$ cat src/rtl/ql_run_sequencer_pkg.sv
// Shared types and constants for the Q-learning run sequencer and its watchdog.
package ql_pkg;

    typedef enum logic [1:0] {
        SEQ_IDLE  = 2'd0,
        SEQ_RUN   = 2'd1,
        SEQ_DRAIN = 2'd2,
        SEQ_DONE  = 2'd3
    } seq_state_e;

    localparam logic [1:0] QL_ST_OK      = 2'd0;
    localparam logic [1:0] QL_ST_ABORTED = 2'd1;
    localparam logic [1:0] QL_ST_TIMEOUT = 2'd2;

    localparam logic QL_MODE_TRAIN  = 1'b0;
    localparam logic QL_MODE_RESUME = 1'b1;

    localparam int QL_CFG_W = 16;

endpackage

$ cat src/rtl/ql_run_sequencer_wdt.sv
// Saturating run-cycle counter with an optional timeout compare.
// The compare exists only when QL_RUN_WDT_EN is defined.
module ql_run_wdt
    import ql_pkg::*;
#(
    parameter int CYC_W = 32
) (
    input  logic             clk,
    input  logic             rst,
    input  logic             i_clear,
    input  logic             i_count,
`ifdef QL_RUN_WDT_EN
    input  logic [CYC_W-1:0] i_timeout,
    output logic             o_expired,
`endif
    output logic [CYC_W-1:0] o_run_cycles
);

    localparam logic [CYC_W-1:0] ONE = {{(CYC_W-1){1'b0}}, 1'b1};

    logic [CYC_W-1:0] r_count;

    // Counter sticks at all-ones rather than wrapping back to a small value.
    always_ff @(posedge clk or posedge rst) begin
        if (rst) begin
            r_count <= '0;
        end else if (i_clear) begin
            r_count <= '0;
        end else if (i_count && (r_count != '1)) begin
            r_count <= r_count + ONE;
        end
    end

    assign o_run_cycles = r_count;

`ifdef QL_RUN_WDT_EN
    assign o_expired = (i_timeout != '0) && (r_count >= i_timeout);
`endif

endmodule

$ cat src/rtl/ql_run_sequencer.sv
// Host-side run sequencer: one accepted command becomes a start/active run of the control unit.
// Optional watchdog timeout is built only when QL_RUN_WDT_EN is defined.
module ql_run_sequencer
    import ql_pkg::*;
#(
    parameter int CYC_W = 32
) (
    input  logic                clk,
    input  logic                rst,
    input  logic                i_cmd_valid,
    output logic                o_cmd_ready,
    input  logic                i_cmd_mode,
    input  logic                i_cmd_abort,
    input  logic [QL_CFG_W-1:0] i_cfg_max_step,
    input  logic [QL_CFG_W-1:0] i_cfg_max_episode,
    input  logic [QL_CFG_W-1:0] i_cfg_seed,
    input  logic [CYC_W-1:0]    i_cfg_timeout,
    output logic                o_cu_start,
    output logic                o_cu_active,
    output logic [QL_CFG_W-1:0] o_cu_max_step,
    output logic [QL_CFG_W-1:0] o_cu_max_episode,
    output logic [QL_CFG_W-1:0] o_cu_seed,
    input  logic                i_cu_finish,
    input  logic                i_cu_idle,
    input  logic [QL_CFG_W-1:0] i_cu_ec,
    output logic                o_busy,
    output logic                o_done,
    output logic [1:0]          o_status,
    output logic [CYC_W-1:0]    o_run_cycles,
    output logic [QL_CFG_W-1:0] o_episodes
);

    seq_state_e r_state, w_next_state;

    logic                r_mode;
    logic [QL_CFG_W-1:0] r_max_step, r_max_episode, r_seed, r_episodes;
    logic [1:0]          r_status;
    logic                r_left_idle, r_abort_pend;

    logic w_accept, w_in_run, w_stop_abort, w_stop_wdt, w_exit_run;

    assign w_in_run     = (r_state == SEQ_RUN);
    assign w_accept     = (r_state == SEQ_IDLE) && i_cmd_valid && i_cu_idle;
    // Stops wait for left_idle so the control unit is never cut off before it has moved.
    assign w_stop_abort = (r_abort_pend || i_cmd_abort) && r_left_idle;
    assign w_exit_run   = w_in_run && (i_cu_finish || w_stop_abort || w_stop_wdt);

`ifdef QL_RUN_WDT_EN
    logic [CYC_W-1:0] r_timeout;
    logic             w_expired;

    always_ff @(posedge clk or posedge rst) begin
        if (rst) begin
            r_timeout <= '0;
        end else if (w_accept) begin
            r_timeout <= i_cfg_timeout;
        end
    end

    ql_run_wdt #(.CYC_W(CYC_W)) u_wdt (
        .clk          (clk),
        .rst          (rst),
        .i_clear      (w_accept),
        .i_count      (w_in_run),
        .i_timeout    (r_timeout),
        .o_expired    (w_expired),
        .o_run_cycles (o_run_cycles)
    );

    assign w_stop_wdt = w_expired && r_left_idle;
`else
    logic w_unused_timeout;
    assign w_unused_timeout = ^i_cfg_timeout;

    ql_run_wdt #(.CYC_W(CYC_W)) u_wdt (
        .clk          (clk),
        .rst          (rst),
        .i_clear      (w_accept),
        .i_count      (w_in_run),
        .o_run_cycles (o_run_cycles)
    );

    assign w_stop_wdt = 1'b0;
`endif

    always_ff @(posedge clk or posedge rst) begin
        if (rst) begin
            r_state <= SEQ_IDLE;
        end else begin
            r_state <= w_next_state;
        end
    end

    always_comb begin
        w_next_state = r_state;
        case (r_state)
            SEQ_IDLE:  if (w_accept) w_next_state = SEQ_RUN;
            SEQ_RUN:   if (w_exit_run) w_next_state = SEQ_DRAIN;
            SEQ_DRAIN: if (!i_cu_finish && i_cu_idle) w_next_state = SEQ_DONE;
            SEQ_DONE:  w_next_state = SEQ_IDLE;
            default:   w_next_state = SEQ_IDLE;
        endcase
    end

    // cmd_ready is gated by rst so every output reads 0 while reset is held.
    always_comb begin
        o_cmd_ready = (r_state == SEQ_IDLE) && i_cu_idle && !rst;
        o_cu_start  = w_in_run && (r_mode == QL_MODE_TRAIN);
        o_cu_active = w_in_run && (r_mode == QL_MODE_RESUME);
        o_busy      = (r_state == SEQ_RUN) || (r_state == SEQ_DRAIN);
        o_done      = (r_state == SEQ_DONE);
    end

    // Finish outranks abort, which outranks timeout, when they coincide.
    always_ff @(posedge clk or posedge rst) begin
        if (rst) begin
            r_mode        <= QL_MODE_TRAIN;
            r_max_step    <= '0;
            r_max_episode <= '0;
            r_seed        <= '0;
            r_episodes    <= '0;
            r_status      <= QL_ST_OK;
            r_left_idle   <= 1'b0;
            r_abort_pend  <= 1'b0;
        end else if (w_accept) begin
            r_mode        <= i_cmd_mode;
            r_max_step    <= i_cfg_max_step;
            r_max_episode <= i_cfg_max_episode;
            r_seed        <= i_cfg_seed;
            r_episodes    <= '0;
            r_status      <= QL_ST_OK;
            r_left_idle   <= 1'b0;
            r_abort_pend  <= 1'b0;
        end else if (w_in_run) begin
            if (!i_cu_idle) r_left_idle <= 1'b1;
            if (i_cmd_abort) r_abort_pend <= 1'b1;
            if (i_cu_finish) begin
                r_episodes <= i_cu_ec;
            end else if (w_stop_abort) begin
                r_status <= QL_ST_ABORTED;
            end else if (w_stop_wdt) begin
                r_status <= QL_ST_TIMEOUT;
            end
        end
    end

    assign o_cu_max_step    = r_max_step;
    assign o_cu_max_episode = r_max_episode;
    assign o_cu_seed        = r_seed;
    assign o_status         = r_status;
    assign o_episodes       = r_episodes;

endmodule

$ cat config.mk
export PLATFORM = ihp-sg13g2
export DESIGN_NAME = ql_run_sequencer
export DESIGN_NICKNAME = d
export VERILOG_FILES = /design/src/rtl/ql_run_sequencer_pkg.sv /design/src/rtl/ql_run_sequencer_wdt.sv /design/src/rtl/ql_run_sequencer.sv
export SDC_FILE = /design/constraint.sdc
export NUM_CORES = 1
export LEC_CHECK = 0
export ABC_AREA = 0
export BUFFER_PORTS_ARGS = -buffer_cell sg13g2_buf_2
export CORE_UTILIZATION = 35
export CTS_CLUSTER_DIAMETER = 40
export CTS_CLUSTER_SIZE = 4
export DETAILED_ROUTE_END_ITERATION = 10
export GPL_TIMING_DRIVEN = 0
export MAX_ROUTING_LAYER = Metal4
export PLACE_DENSITY = 0.75
export SLEW_MARGIN = 25
export SYNTH_ARGS = -nofsm -noshare
export SYNTH_HDL_FRONTEND = slang
export SYNTH_SLANG_ARGS = --single-unit
$ cat constraint.sdc
create_clock -name clk -period 1.85 [get_ports clk]
set_input_delay 0 -clock clk [delete_from_list [all_inputs] [get_ports clk]]
set_output_delay 0 -clock clk [all_outputs]
set_load 0.005 [all_outputs]
==> results of run 1 <==
-- per-stage QoR --
step	hold slack (ns)	area, um2	std cells	setup WS [ns]	util [%]
floorplan	0.0287	8400	407	0.651	-
global placement	0.171	9960	579	0.310	42.6
detailed placement	0.177	10200	614	0.168	43.7
CTS	0.0660	12200	711	0.108	52.0
global route	0.108	12200	711	0.0612	52.1
finish	0.0772	12200	711	0.238	52.1
-- final cells by class --
cell class | count | area share (%)
multi-input cells | 273 | 25.3
clock buffers | 17 | 6.16
plain buffers | 20 | 2.12
inverters | 11 | 0.507
repair buffers | 277 | 24.3
flip-flops and latches | 102 | 41.1
tie cells | 1 | 0.0597
clock inverters | 10 | 0.447
-- worst paths after layout --
| check | start | to | slack [ns] | cells past startpoint |
|---|---|---|---|---|
| setup reg to reg | r_state[1] | o_episodes[7] | 0.24 | 8 |
| min in group asynchronous | rst | u_wdt.o_run_cycles[6] | 0.11 | 3 |
| max in group asynchronous | rst | u_wdt.o_run_cycles[1] | 1.16 | 5 |
| hold / removal | i_cmd_valid | u_wdt.o_run_cycles[20] | 0.08 | 5 |
| setup / recovery | r_state[1] | o_episodes[7] | 0.24 | 8 |
| hold reg to reg | o_episodes[4] | o_episodes[4] | 0.30 | 2 |
-- synth_stat cells (4+ instances only) --
cell type / n
and2_1: 10
or3_1: 16
and3_1: 4
nand3_1: 9
buf_1: 12
a21oi_1: 38
nand4_1: 8
nor3_2: 6
nor2_2: 4
inv_1: 11
nand2_1: 49
dfrbpq_1: 102
o21ai_1: 26
nor3_1: 8
nor2_1: 16
and4_1: 4
mux2_1: 54
-- worst register-to-register path: cells and delay by family (launching register included) --
| family | cells | stage delay, ns |
|---|---|---|
| flops | 1 | 0.22 |
| compound gates | 1 | 0.07 |
| buf+inv | 5 | 0.90 |
| simple gates | 2 | 0.29 |
-- cell families after synthesis --
group	Yosys count
AOI/OAI and AO/OA	66
xor gates and xnor gates	2
buffers and inverters	31
DFF	102
muxes	54
other	1
and+or+nand+nor	151
-- registers in the layout, indices dropped and copies added, names as in the netlist --
name,flops
o_cu_max_episode,16
o_cu_max_step,16
o_cu_seed,16
o_episodes,16
o_status,1
r_abort_pend,1
r_left_idle,1
r_mode,1
r_state,2
u_wdt.o_run_cycles,32
-- metal layers --
layer   track usage (%)  part of all wire [%]  up-vias  routed length (um)
Metal4            0.210                   2.1        0                 475
Metal3             12.3                    42       81                9500
Metal5                -                     0        -                   0
Metal2             21.8                    55     1964               12400
Metal1                -                     -     2115                   -
-- report_power, final --
part	switching, mW	total, mW	internal, mW
logic	0.702	1.66	0.962
registers	0.294	4.33	4.04
clock network	0.668	1.98	1.31
-- repair_timing --
| action | 4_1_cts | 5_1_grt |
|---|---|---|
| hold buffers | 70 | 0 |
| gates resized for setup | 0 | 1 |
| endpoints found under the hold margin | 70 | 0 |
| setup endpoints to repair | 0 | 1 |
==> results_dict.tcl, run 1 <==
set metrics [dict create \
    cells_taking_the_most_area_after_synthesis "dfrbpq_1 59%, mux2_1 12%, nand2_1 4.2%" \
    design.die.area_um2 36100 \
    worst_clock_skew_ns 0.00352 \
    port_buffers 172 \
    via_count_of_the_first_global_routing_pass 4403 \
    p_leak_nw 809 \
    slew-limit-headroom_pct 86.5 \
    postCtsSetupRepairBufs 0 \
    layout.area.seq_um2 5000 \
    synthesized_instance_count 407 \
    grt_start_max_net_pins 17 \
    floorplan.initialDensity_pct 35.9 \
    routed_via_count 4160 \
    antenna_cells 0 \
    clk_latency_ns 0.30 \
    synth_seq_area_share_pct 59.5 \
    average_instance_area_after_synthesis_um2 20.6 \
    largest_family_of_logic_cells_by_synthesized_area "simple AND/OR/NAND/NOR gates" \
    timing.max_cap.violations 0 \
    place.detailed.hpwl_um 16200 \
    p_per_area_nw_per_um2 655 \
    mostFrequentLayoutCells "176 x buf_2, 102 x dfrbpq_1, 70 x dlygate4sd3_1" \
    cts.root.buffer_cell "buf_8" \
    drt_first_iter_violations 215 \
    clk_path_buf_depth 2 \
    syn_nets 510 \
    design.portCount 206 \
    holdCritPathClass "in2reg" \
    drt.antenna.violating_nets 0 \
    routed_wire_length_per_instance_um 31.5 \
    layout_worst_path_cycle_share_pct 87.1 \
    yosysTopAreaCell "dfrbpq_1" \
    core_area_um2 23400 \
    max_freq_mhz 620 \
    cts_made_buffers 17 \
    cpPeakStageDelay_ns 0.24 \
    tightestPinTransition_ns 0.339 \
    run_status "finished, violations left" \
    final.setup.tns_ns 0 \
    postSynthRegisterBits 102 \
    critPathCaptureType "register" \
    floorplan.die.height_um 190 \
    grt_first_pass_wirelength_um 33600 \
    report.final.hold_viol_count 0 \
    groute.usage.overall_pct 11.5 \
    maximum_fanout_count_along_the_critical_path 8 \
    synth.yosys.warnings 1 \
    setup-violations-final 0 \
    crit_top_cell "buf_1" \
    drc_errors 0 \
    worstSetupStartpointType "register" \
    cts_tree "done" \
    avgViaCountPerCell 5.85 \
    cts.sink_count 102 \
    routed_wl_um 22400 \
    rsz_0062_raised_after_global_routing "false" \
    synth_compound_area_share_pct 7.21 \
    synthXorXnorAreaFrac_pct 0.346 \
    nets 806 \
    critical_path.slowest_cell "buf_1" \
    post_cts_clock_slew_at_the_launch_and_capture_registers_of_the_worst_setup_and_hold_paths_ns 0.03 \
    most_common_library_cell_in_the_layout_ignoring_fill_and_taps "buf_2" \
    synthSimpleGateAreaFrac_pct 17.4 \
    detail_route.first_pass.iterations 6 \
    drive_above_1_share_pct 30.4 \
    total_power_mw 7.97 \
    crit_chain "nand2b_1, nor3_2, buf_1, buf_2, buf_1, buf_1, buf_1, a21oi_1" \
    critical_path.n_buffers_inverters 5 \
    violations "fanout limit" \
    synthFlopType "dfrbpq_1" \
    final-max-slew-violation-count 0 \
    multi_input_area_um2 3080 \
    place_congestion 0.684 \
    grt-ovfl-total 0 \
    fanout_violations 1 \
    period_needed_ns 1.61 \
    h-tree-depth 4 \
    antenna_found_initial 0 \
    netlist_area_um2 8400 \
    rows 40 \
    synth_top_area_share_pct 59.5 \
    cp_top_family "buffers and inverters" \
    dieWidth_um 190 \
    setup.worst_path.class "reg2reg" \
    irDropWorstVdd_mv 4.34 \
    area_growth_syn_to_layout_pct 44.8 \
    well_tap_cells 0 \
    cp_arrival_ns 1.79 \
    synth.mux.area_fraction_pct 11.7 \
    final.fill_count 1236 \
    crit_required_ns 2.03 \
    yosysUniqueCellTypes 34 \
]
No activity file was read; power rests on OpenSTA's default activity.
==> inputs of run 2 (changes only) <==
- ABC_AREA: 0 -> 1
==> run 2 against run 1 <==
  * The flow finishes with violations (fanout limit, setup timing)
  * Critical path depth increased by 10
  * Fmax fell by 28%
  * Combinational power rose by 73%
  * Clock power hardly changed
  * Cell count grew 16%
  * Non-clock buffer count rose by 70
  * Sequential share of layout area is 3.3 points lower
  * Worst setup slack worse by 0.64 ns
  * Critical endpoint is now u_wdt.o_run_cycles[9]
  * Largest cell class unchanged
  * Highest routed layer unchanged
==> results_dict.tcl, run 2 <==
set metrics [dict create \
    run_status "finished, violations left" \
    violations "fanout limit, setup timing" \
    drt_first_iter_violations 250 \
    grt_first_pass_wirelength_um 33900 \
    design.die.area_um2 36900 \
    p_per_area_nw_per_um2 727 \
    stdcell_area_um2 13200 \
    final.setup.tns_ns -11.83 \
    tightestPinTransition_ns 0.329 \
    power_share_of_the_clock_group_pct 20.5 \
    grt_start_max_net_pins 17 \
    post_placement_cell_count 657 \
    largest_register_ff_count 32 \
    synth.yosys.warnings 1 \
    antenna_cells 0 \
    floorplan.initialDensity_pct 35.6 \
    nets 923 \
    crit_top_cell "nor3_2" \
    worstSetupStartpointType "register" \
    synth_seq_area_share_pct 57.9 \
    routed_via_count 4443 \
    fanout_violations 1 \
    routed_wire_length_per_instance_um 27.9 \
    design.portCount 206 \
    p_comb_share_pct 29.9 \
    clk_path_buf_depth 2 \
    cells_taking_the_most_area_after_synthesis "dfrbpq_1 58%, mux2_1 10%, nand2_2 5.6%" \
    drt.antenna.violating_nets 0 \
    layout_worst_path_cycle_share_pct 122 \
    internal-power_mw 7.28 \
    crit_chain "nand2_2, nor3_2, nand4_1, nor3_2, nand4_1, nor3_2, nand4_1, nor3_2, buf_1, nand3_1, nor3_2, nand3b_1, buf_4, buf_16, buf_16, buf_16, nand4_1, nand2_2" \
    average_instance_area_after_synthesis_um2 19.1 \
    antenna_found_initial 0 \
    mostFrequentLayoutCells "176 x buf_2, 107 x buf_1, 98 x dfrbpq_1" \
    switching_share_of_total_power_pct 24.3 \
    final-max-slew-violation-count 0 \
    holdCritPathClass "in2reg" \
    setup-violations-final 32 \
    cts.sink_count 102 \
    well_tap_cells 0 \
    h-tree-depth 4 \
    core_area_um2 24300 \
    floorplan.die.height_um 192 \
    stdcell_count 828 \
    cp_arrival_ns 2.43 \
    cts_tree "done" \
    yosysTopAreaCell "dfrbpq_1" \
    port_buffers 172 \
    detail_route.first_pass.iterations 4 \
    critical_path.slowest_cell "dfrbpq_2" \
    startpoint "u_wdt.o_run_cycles[0]" \
    maximum_fanout_count_along_the_critical_path 8 \
    area_growth_syn_to_layout_pct 53.6 \
    timing.max_cap.violations 0 \
    slew-limit-headroom_pct 86.9 \
    worst_clock_skew_ns 0.00315 \
    synthesized_instance_count 452 \
    clk_latency_ns 0.30 \
    critical_path.n_buffers_inverters 5 \
    netlist_area_um2 8620 \
    grt-ovfl-total 0 \
    critPathCaptureType "register" \
    period_needed_ns 2.25 \
    report.final.hold_viol_count 0 \
    setup.worst_path.class "reg2reg" \
    p_leak_nw 817 \
    rows 41 \
    synth_top_area_share_pct 57.9 \
    layout.area.seq_um2 5000 \
    crit_required_ns 2.03 \
    via_count_of_the_first_global_routing_pass 4596 \
    setup_ws_ns -0.398 \
    cts.root.buffer_cell "buf_8" \
    yosysUniqueCellTypes 28 \
    avgViaCountPerCell 5.37 \
    power_spent_charging_and_discharging_nets_mw 2.34 \
    hold_slack_ns 0.153 \
    post_cts_clock_slew_at_the_launch_and_capture_registers_of_the_worst_setup_and_hold_paths_ns 0.03 \
    synth_most_common_cell "dfrbpq_1" \
    place_congestion 0.628 \
    irDropWorstVdd_mv 8.65 \
    pwr-share-seq_pct 49.5 \
    routed_wl_um 23100 \
    cpPeakStageDelay_ns 0.19 \
    synthTopCellsByCount "102 x dfrbpq_1, 62 x inv_1, 53 x nand2_1" \
    multi_input_area_um2 3040 \
    drc_errors 0 \
    rsz_0062_raised_after_global_routing "true" \
    cp_top_family "simple AND/OR/NAND/NOR gates" \
    synthFlopType "dfrbpq_1" \
    worst_r2r_startpoint "u_wdt.o_run_cycles[0]" \
    syn_nets 555 \
    groute.usage.overall_pct 11.5 \
    cts_made_buffers 17 \
    postSynthRegisterBits 102 \
    drive_above_1_share_pct 34.8 \
    hp-start "i_cmd_valid" \
    most_common_library_cell_in_the_layout_ignoring_fill_and_taps "buf_2" \
    final.fill_count 1253 \
    place.detailed.hpwl_um 15200 \
    max_freq_mhz 445 \
    dieWidth_um 192 \
    placed_area_um2 10400 \
]
==> run 2: worst register-to-register path, delay by kind of cell (launching register included) <==
kind / cells / stage delay [ns]
flops: 1 / 0.19
simple gates: 13 / 1.52
buf+inv: 5 / 0.43
==> run 2: kinds of logic (layout without fill, tap and decap cells) <==
family	after synthesis	count (layout)	synth area share (%)
muxes	49	49	10.3
buffers and inverters	82	458	7.32
AOI/OAI and AO/OA	38	38	4.06
other	1	1	0.0842
and+or+nand+nor	173	173	19.1
DFF	102	102	57.9
xor gates and xnor gates	7	7	1.18
==> run 2: area by class of cell <==
| class | instances | share of cell area, % |
|---|---|---|
| plain buffers | 18 | 2.03 |
| clock buffers | 17 | 5.66 |
| clock inverters | 10 | 0.411 |
| inverters | 64 | 2.79 |
| multi-input cells | 267 | 22.9 |
| flip-flops and latches | 102 | 37.8 |
| tie cells | 1 | 0.0548 |
| repair buffers | 349 | 28.4 |
==> run 2: metrics by stage <==
stage	utilization, %	setup slack (ns)	total power [mW]
3_3_place_gp	42.0	-0.725	7.03
4_1_cts	53.8	-0.429	9.51
6_report	54.6	-0.398	9.63
5_1_grt	54.6	-0.626	10.1
2_1_floorplan	-	-0.351	5.93
3_5_place_dp	43.0	-1.11	7.14
==> run 2: worst paths after layout <==
path                                                to  slack [ns]  cells past startpoint
worst max-delay path             u_wdt.o_run_cycles[9]       -0.40                     18
worst min-delay path            u_wdt.o_run_cycles[22]        0.15                      7
worst max register to register   u_wdt.o_run_cycles[9]       -0.40                     18
worst min register to register           o_episodes[0]        0.29                      2
max in group asynchronous       u_wdt.o_run_cycles[24]        1.21                      5
min in group asynchronous             o_cu_max_step[5]        0.26                      4
==> run 2: power by group through the flow <==
stage	clock network [mW]	registers, mW	logic, mW
finish	1.98	4.77	2.88
floorplan	0	4.73	1.19
global placement	0	4.74	2.28
detailed placement	0	4.77	2.37
CTS	2.01	4.74	2.75
global route	2.10	4.85	3.13
==> run 2: repair_timing <==
| action | 4_1_cts | 5_1_grt |
|---|---|---|
| endpoints found under the setup margin | 32 | 34 |
| hold buffers | 68 | 0 |
| pin swaps | 22 | 24 |
| setup buffers | 85 | 15 |
| resized for setup | 24 | 29 |
| hold endpoints to repair | 70 | 0 |
==> run 2: layer usage <==
layer   up-vias  track usage [%]  wire length, um
Metal5        -                -                0
Metal4        0            0.242              903
Metal3      109             12.2             9590
Metal2     2032             21.7            12600
Metal1     2302                -                -
==> inputs of run 3 (changes only) <==
- CTS_CLUSTER_SIZE: 4 -> not set
- RECOVER_POWER: not set -> 25
==> run 3 against run 2 <==
  * The run still ends with fanout limit, setup timing unresolved
  * Flip-flop and latch count is the same
  * Fmax is essentially flat
  * Combinational power is essentially flat
  * Core utilization shrank 0.097 points
  * Cell count is the same
  * Highest routed layer unchanged
==> results_dict.tcl, run 3 (synthesized netlist as in run 2, its figures left out) <==
set metrics [dict create \
    run_status "finished, violations left" \
    violations "fanout limit, setup timing" \
    route.metal3.wl_um 9600 \
    critPathCaptureType "register" \
    antenna_found_initial 0 \
    most_common_library_cell_in_the_layout_ignoring_fill_and_taps "buf_2" \
    flop_to_flop_setup_slack_ns -0.40 \
    via_count_of_the_first_global_routing_pass 4596 \
    crit_top_cell "nor3_2" \
    detail_route.first_pass.iterations 4 \
    routed_wl_metal4_um 782 \
    final.fill_count 1263 \
    layout_worst_path_cycle_share_pct 122 \
    port_buffers 172 \
    p_comb_share_pct 29.7 \
    rows 41 \
    max_freq_mhz 445 \
    drc_errors 0 \
    worst_r2r_startpoint "u_wdt.o_run_cycles[0]" \
    core_area_um2 24300 \
    power_spent_charging_and_discharging_nets_mw 2.34 \
    design.die.area_um2 36900 \
    cts_made_buffers 17 \
    cp_top_family "simple AND/OR/NAND/NOR gates" \
    area_growth_syn_to_layout_pct 53.4 \
    critical_path.n_buffers_inverters 5 \
    drive_above_1_share_pct 33.2 \
    well_tap_cells 0 \
    worst_clock_skew_ns 0.00307 \
    slew-limit-headroom_pct 86.9 \
    clk_latency_ns 0.30 \
    place_ws_ns -1.11 \
    critical_path.slowest_cell "dfrbpq_2" \
    dieWidth_um 192 \
    layout.area.seq_um2 5000 \
    startpoint "u_wdt.o_run_cycles[0]" \
    antenna_cells 0 \
    min_to "u_wdt.o_run_cycles[22]" \
    drt_first_iter_violations 249 \
    holdCritPathClass "in2reg" \
    place_congestion 0.628 \
    reg2regPathDepth 18 \
    routed_via_count 4438 \
    grt-ovfl-total 0 \
    maximum_fanout_count_along_the_critical_path 8 \
    irDropWorstVdd_mv 8.65 \
    avgViaCountPerCell 5.36 \
    worstSetupStartpointType "register" \
    setup-violations-final 32 \
    switching_share_of_total_power_pct 24.4 \
    routed_wl_um 23100 \
    tightestPinTransition_ns 0.330 \
    grt_start_max_net_pins 17 \
    power_share_of_the_clock_group_pct 20.6 \
    cpPeakStageDelay_ns 0.19 \
    floorplan.initialDensity_pct 35.6 \
    rsz_0062_raised_after_global_routing "true" \
    setup.worst_path.class "reg2reg" \
    nets 923 \
    pwr-share-seq_pct 49.7 \
    design.portCount 206 \
    placed_area_um2 10400 \
    floorplan.die.height_um 192 \
    multi_input_area_um2 3040 \
    internal-power_mw 7.26 \
    grt_first_pass_wirelength_um 33900 \
    drt.antenna.violating_nets 0 \
    post_cts_clock_slew_at_the_launch_and_capture_registers_of_the_worst_setup_and_hold_paths_ns 0.03 \
    period_needed_ns 2.25 \
    crit_required_ns 2.03 \
    p_per_area_nw_per_um2 726 \
    setup_ws_ns -0.398 \
    stdcell_area_um2 13200 \
    hold_slack_ns 0.153 \
    crit_chain "nand2_2, nor3_2, nand4_1, nor3_2, nand4_1, nor3_2, nand4_1, nor3_2, buf_1, nand3_1, nor3_2, nand3b_1, buf_4, buf_16, buf_16, buf_16, nand4_1, nand2_2" \
    place.detailed.hpwl_um 15200 \
    p_leak_nw 816 \
    cts.sink_count 102 \
    final-max-slew-violation-count 0 \
    route.layer.metal2.wl_um 12700 \
    hp-start "i_cmd_valid" \
    report.final.hold_viol_count 0 \
    largest_register_ff_count 32 \
    rr_endpoint "u_wdt.o_run_cycles[9]" \
    h-tree-depth 4 \
    cts_tree "done" \
    cts.root.buffer_cell "buf_8" \
    cp_arrival_ns 2.43 \
    mostFrequentLayoutCells "163 x buf_2, 120 x buf_1, 98 x dfrbpq_1" \
    groute.usage.overall_pct 11.5 \
    fanout_violations 1 \
    routed_wire_length_per_instance_um 27.9 \
    timing.hold.worst_path_depth 7 \
    timing.max_cap.violations 0 \
    clk_path_buf_depth 2 \
]
-- run 3: worst max path at each step --
stage | endpoint | slack [ns] | depth (start not counted)
after floorplan | u_wdt.o_run_cycles[24] | -0.35 | 17
after global placement | u_wdt.o_run_cycles[15] | -0.73 | 17
after detailed placement | u_wdt.o_run_cycles[9] | -1.11 | 17
after CTS | u_wdt.o_run_cycles[14] | -0.43 | 18
after global routing | u_wdt.o_run_cycles[0] | -0.63 | 18
final | u_wdt.o_run_cycles[9] | -0.40 | 18
-- run 3: power groups by stage --
stage          combinational [mW]  clock (mW)  sequential [mW]
6_report                     2.85        1.98             4.77
5_1_grt                      3.11        2.10             4.85
4_1_cts                      2.75        2.01             4.74
3_5_place_dp                 2.37           0             4.77
3_3_place_gp                 2.28           0             4.74
2_1_floorplan                1.19           0             4.73
-- run 3: per-layer routing --
layer / global-route usage (%) / part of all wire, % / vias up
Metal5: - / 0 / -
Metal4: 0.242 / 3.4 / 0
Metal3: 12.2 / 42 / 105
Metal2: 21.7 / 55 / 2030
Metal1: - / - / 2303
-- run 3: metrics by stage --
stage	instances	total power, mW	util [%]	TNS [ns]
6_report	828	9.60	54.5	-11.84
3_3_place_gp	624	7.03	42.0	-22.44
4_1_cts	824	9.51	53.8	-13.17
2_1_floorplan	452	5.93	-	-10.54
3_5_place_dp	657	7.14	43.0	-30.93
5_1_grt	828	10.1	54.5	-18.51
-- run 3: tightest hold or removal path: stages --
cell and delay, ns:
buf_2 0.05, nand3_1 0.06, buf_1 0.12, nand2_1 0.07
a21oi_1 0.04, nand2_2 0.03, o21ai_1 0.03
-- run 3: final cells by class --
cell class              count  area share, %
clock buffers              17           5.67
inverters                  64           2.80
multi-input cells         267           23.0
flip-flops and latches    102           37.8
tie cells                   1         0.0549
plain buffers              18           2.03
clock inverters            10          0.412
repair buffers            349           28.2
-- run 3: timing repair --
action                     4_1_cts  5_1_grt
hold endpoints to repair        70        0
hold buffers                    68        0
setup buffers                   85       15
setup endpoints to repair       32       34
resized for setup               24       29
pin swaps                       22       24
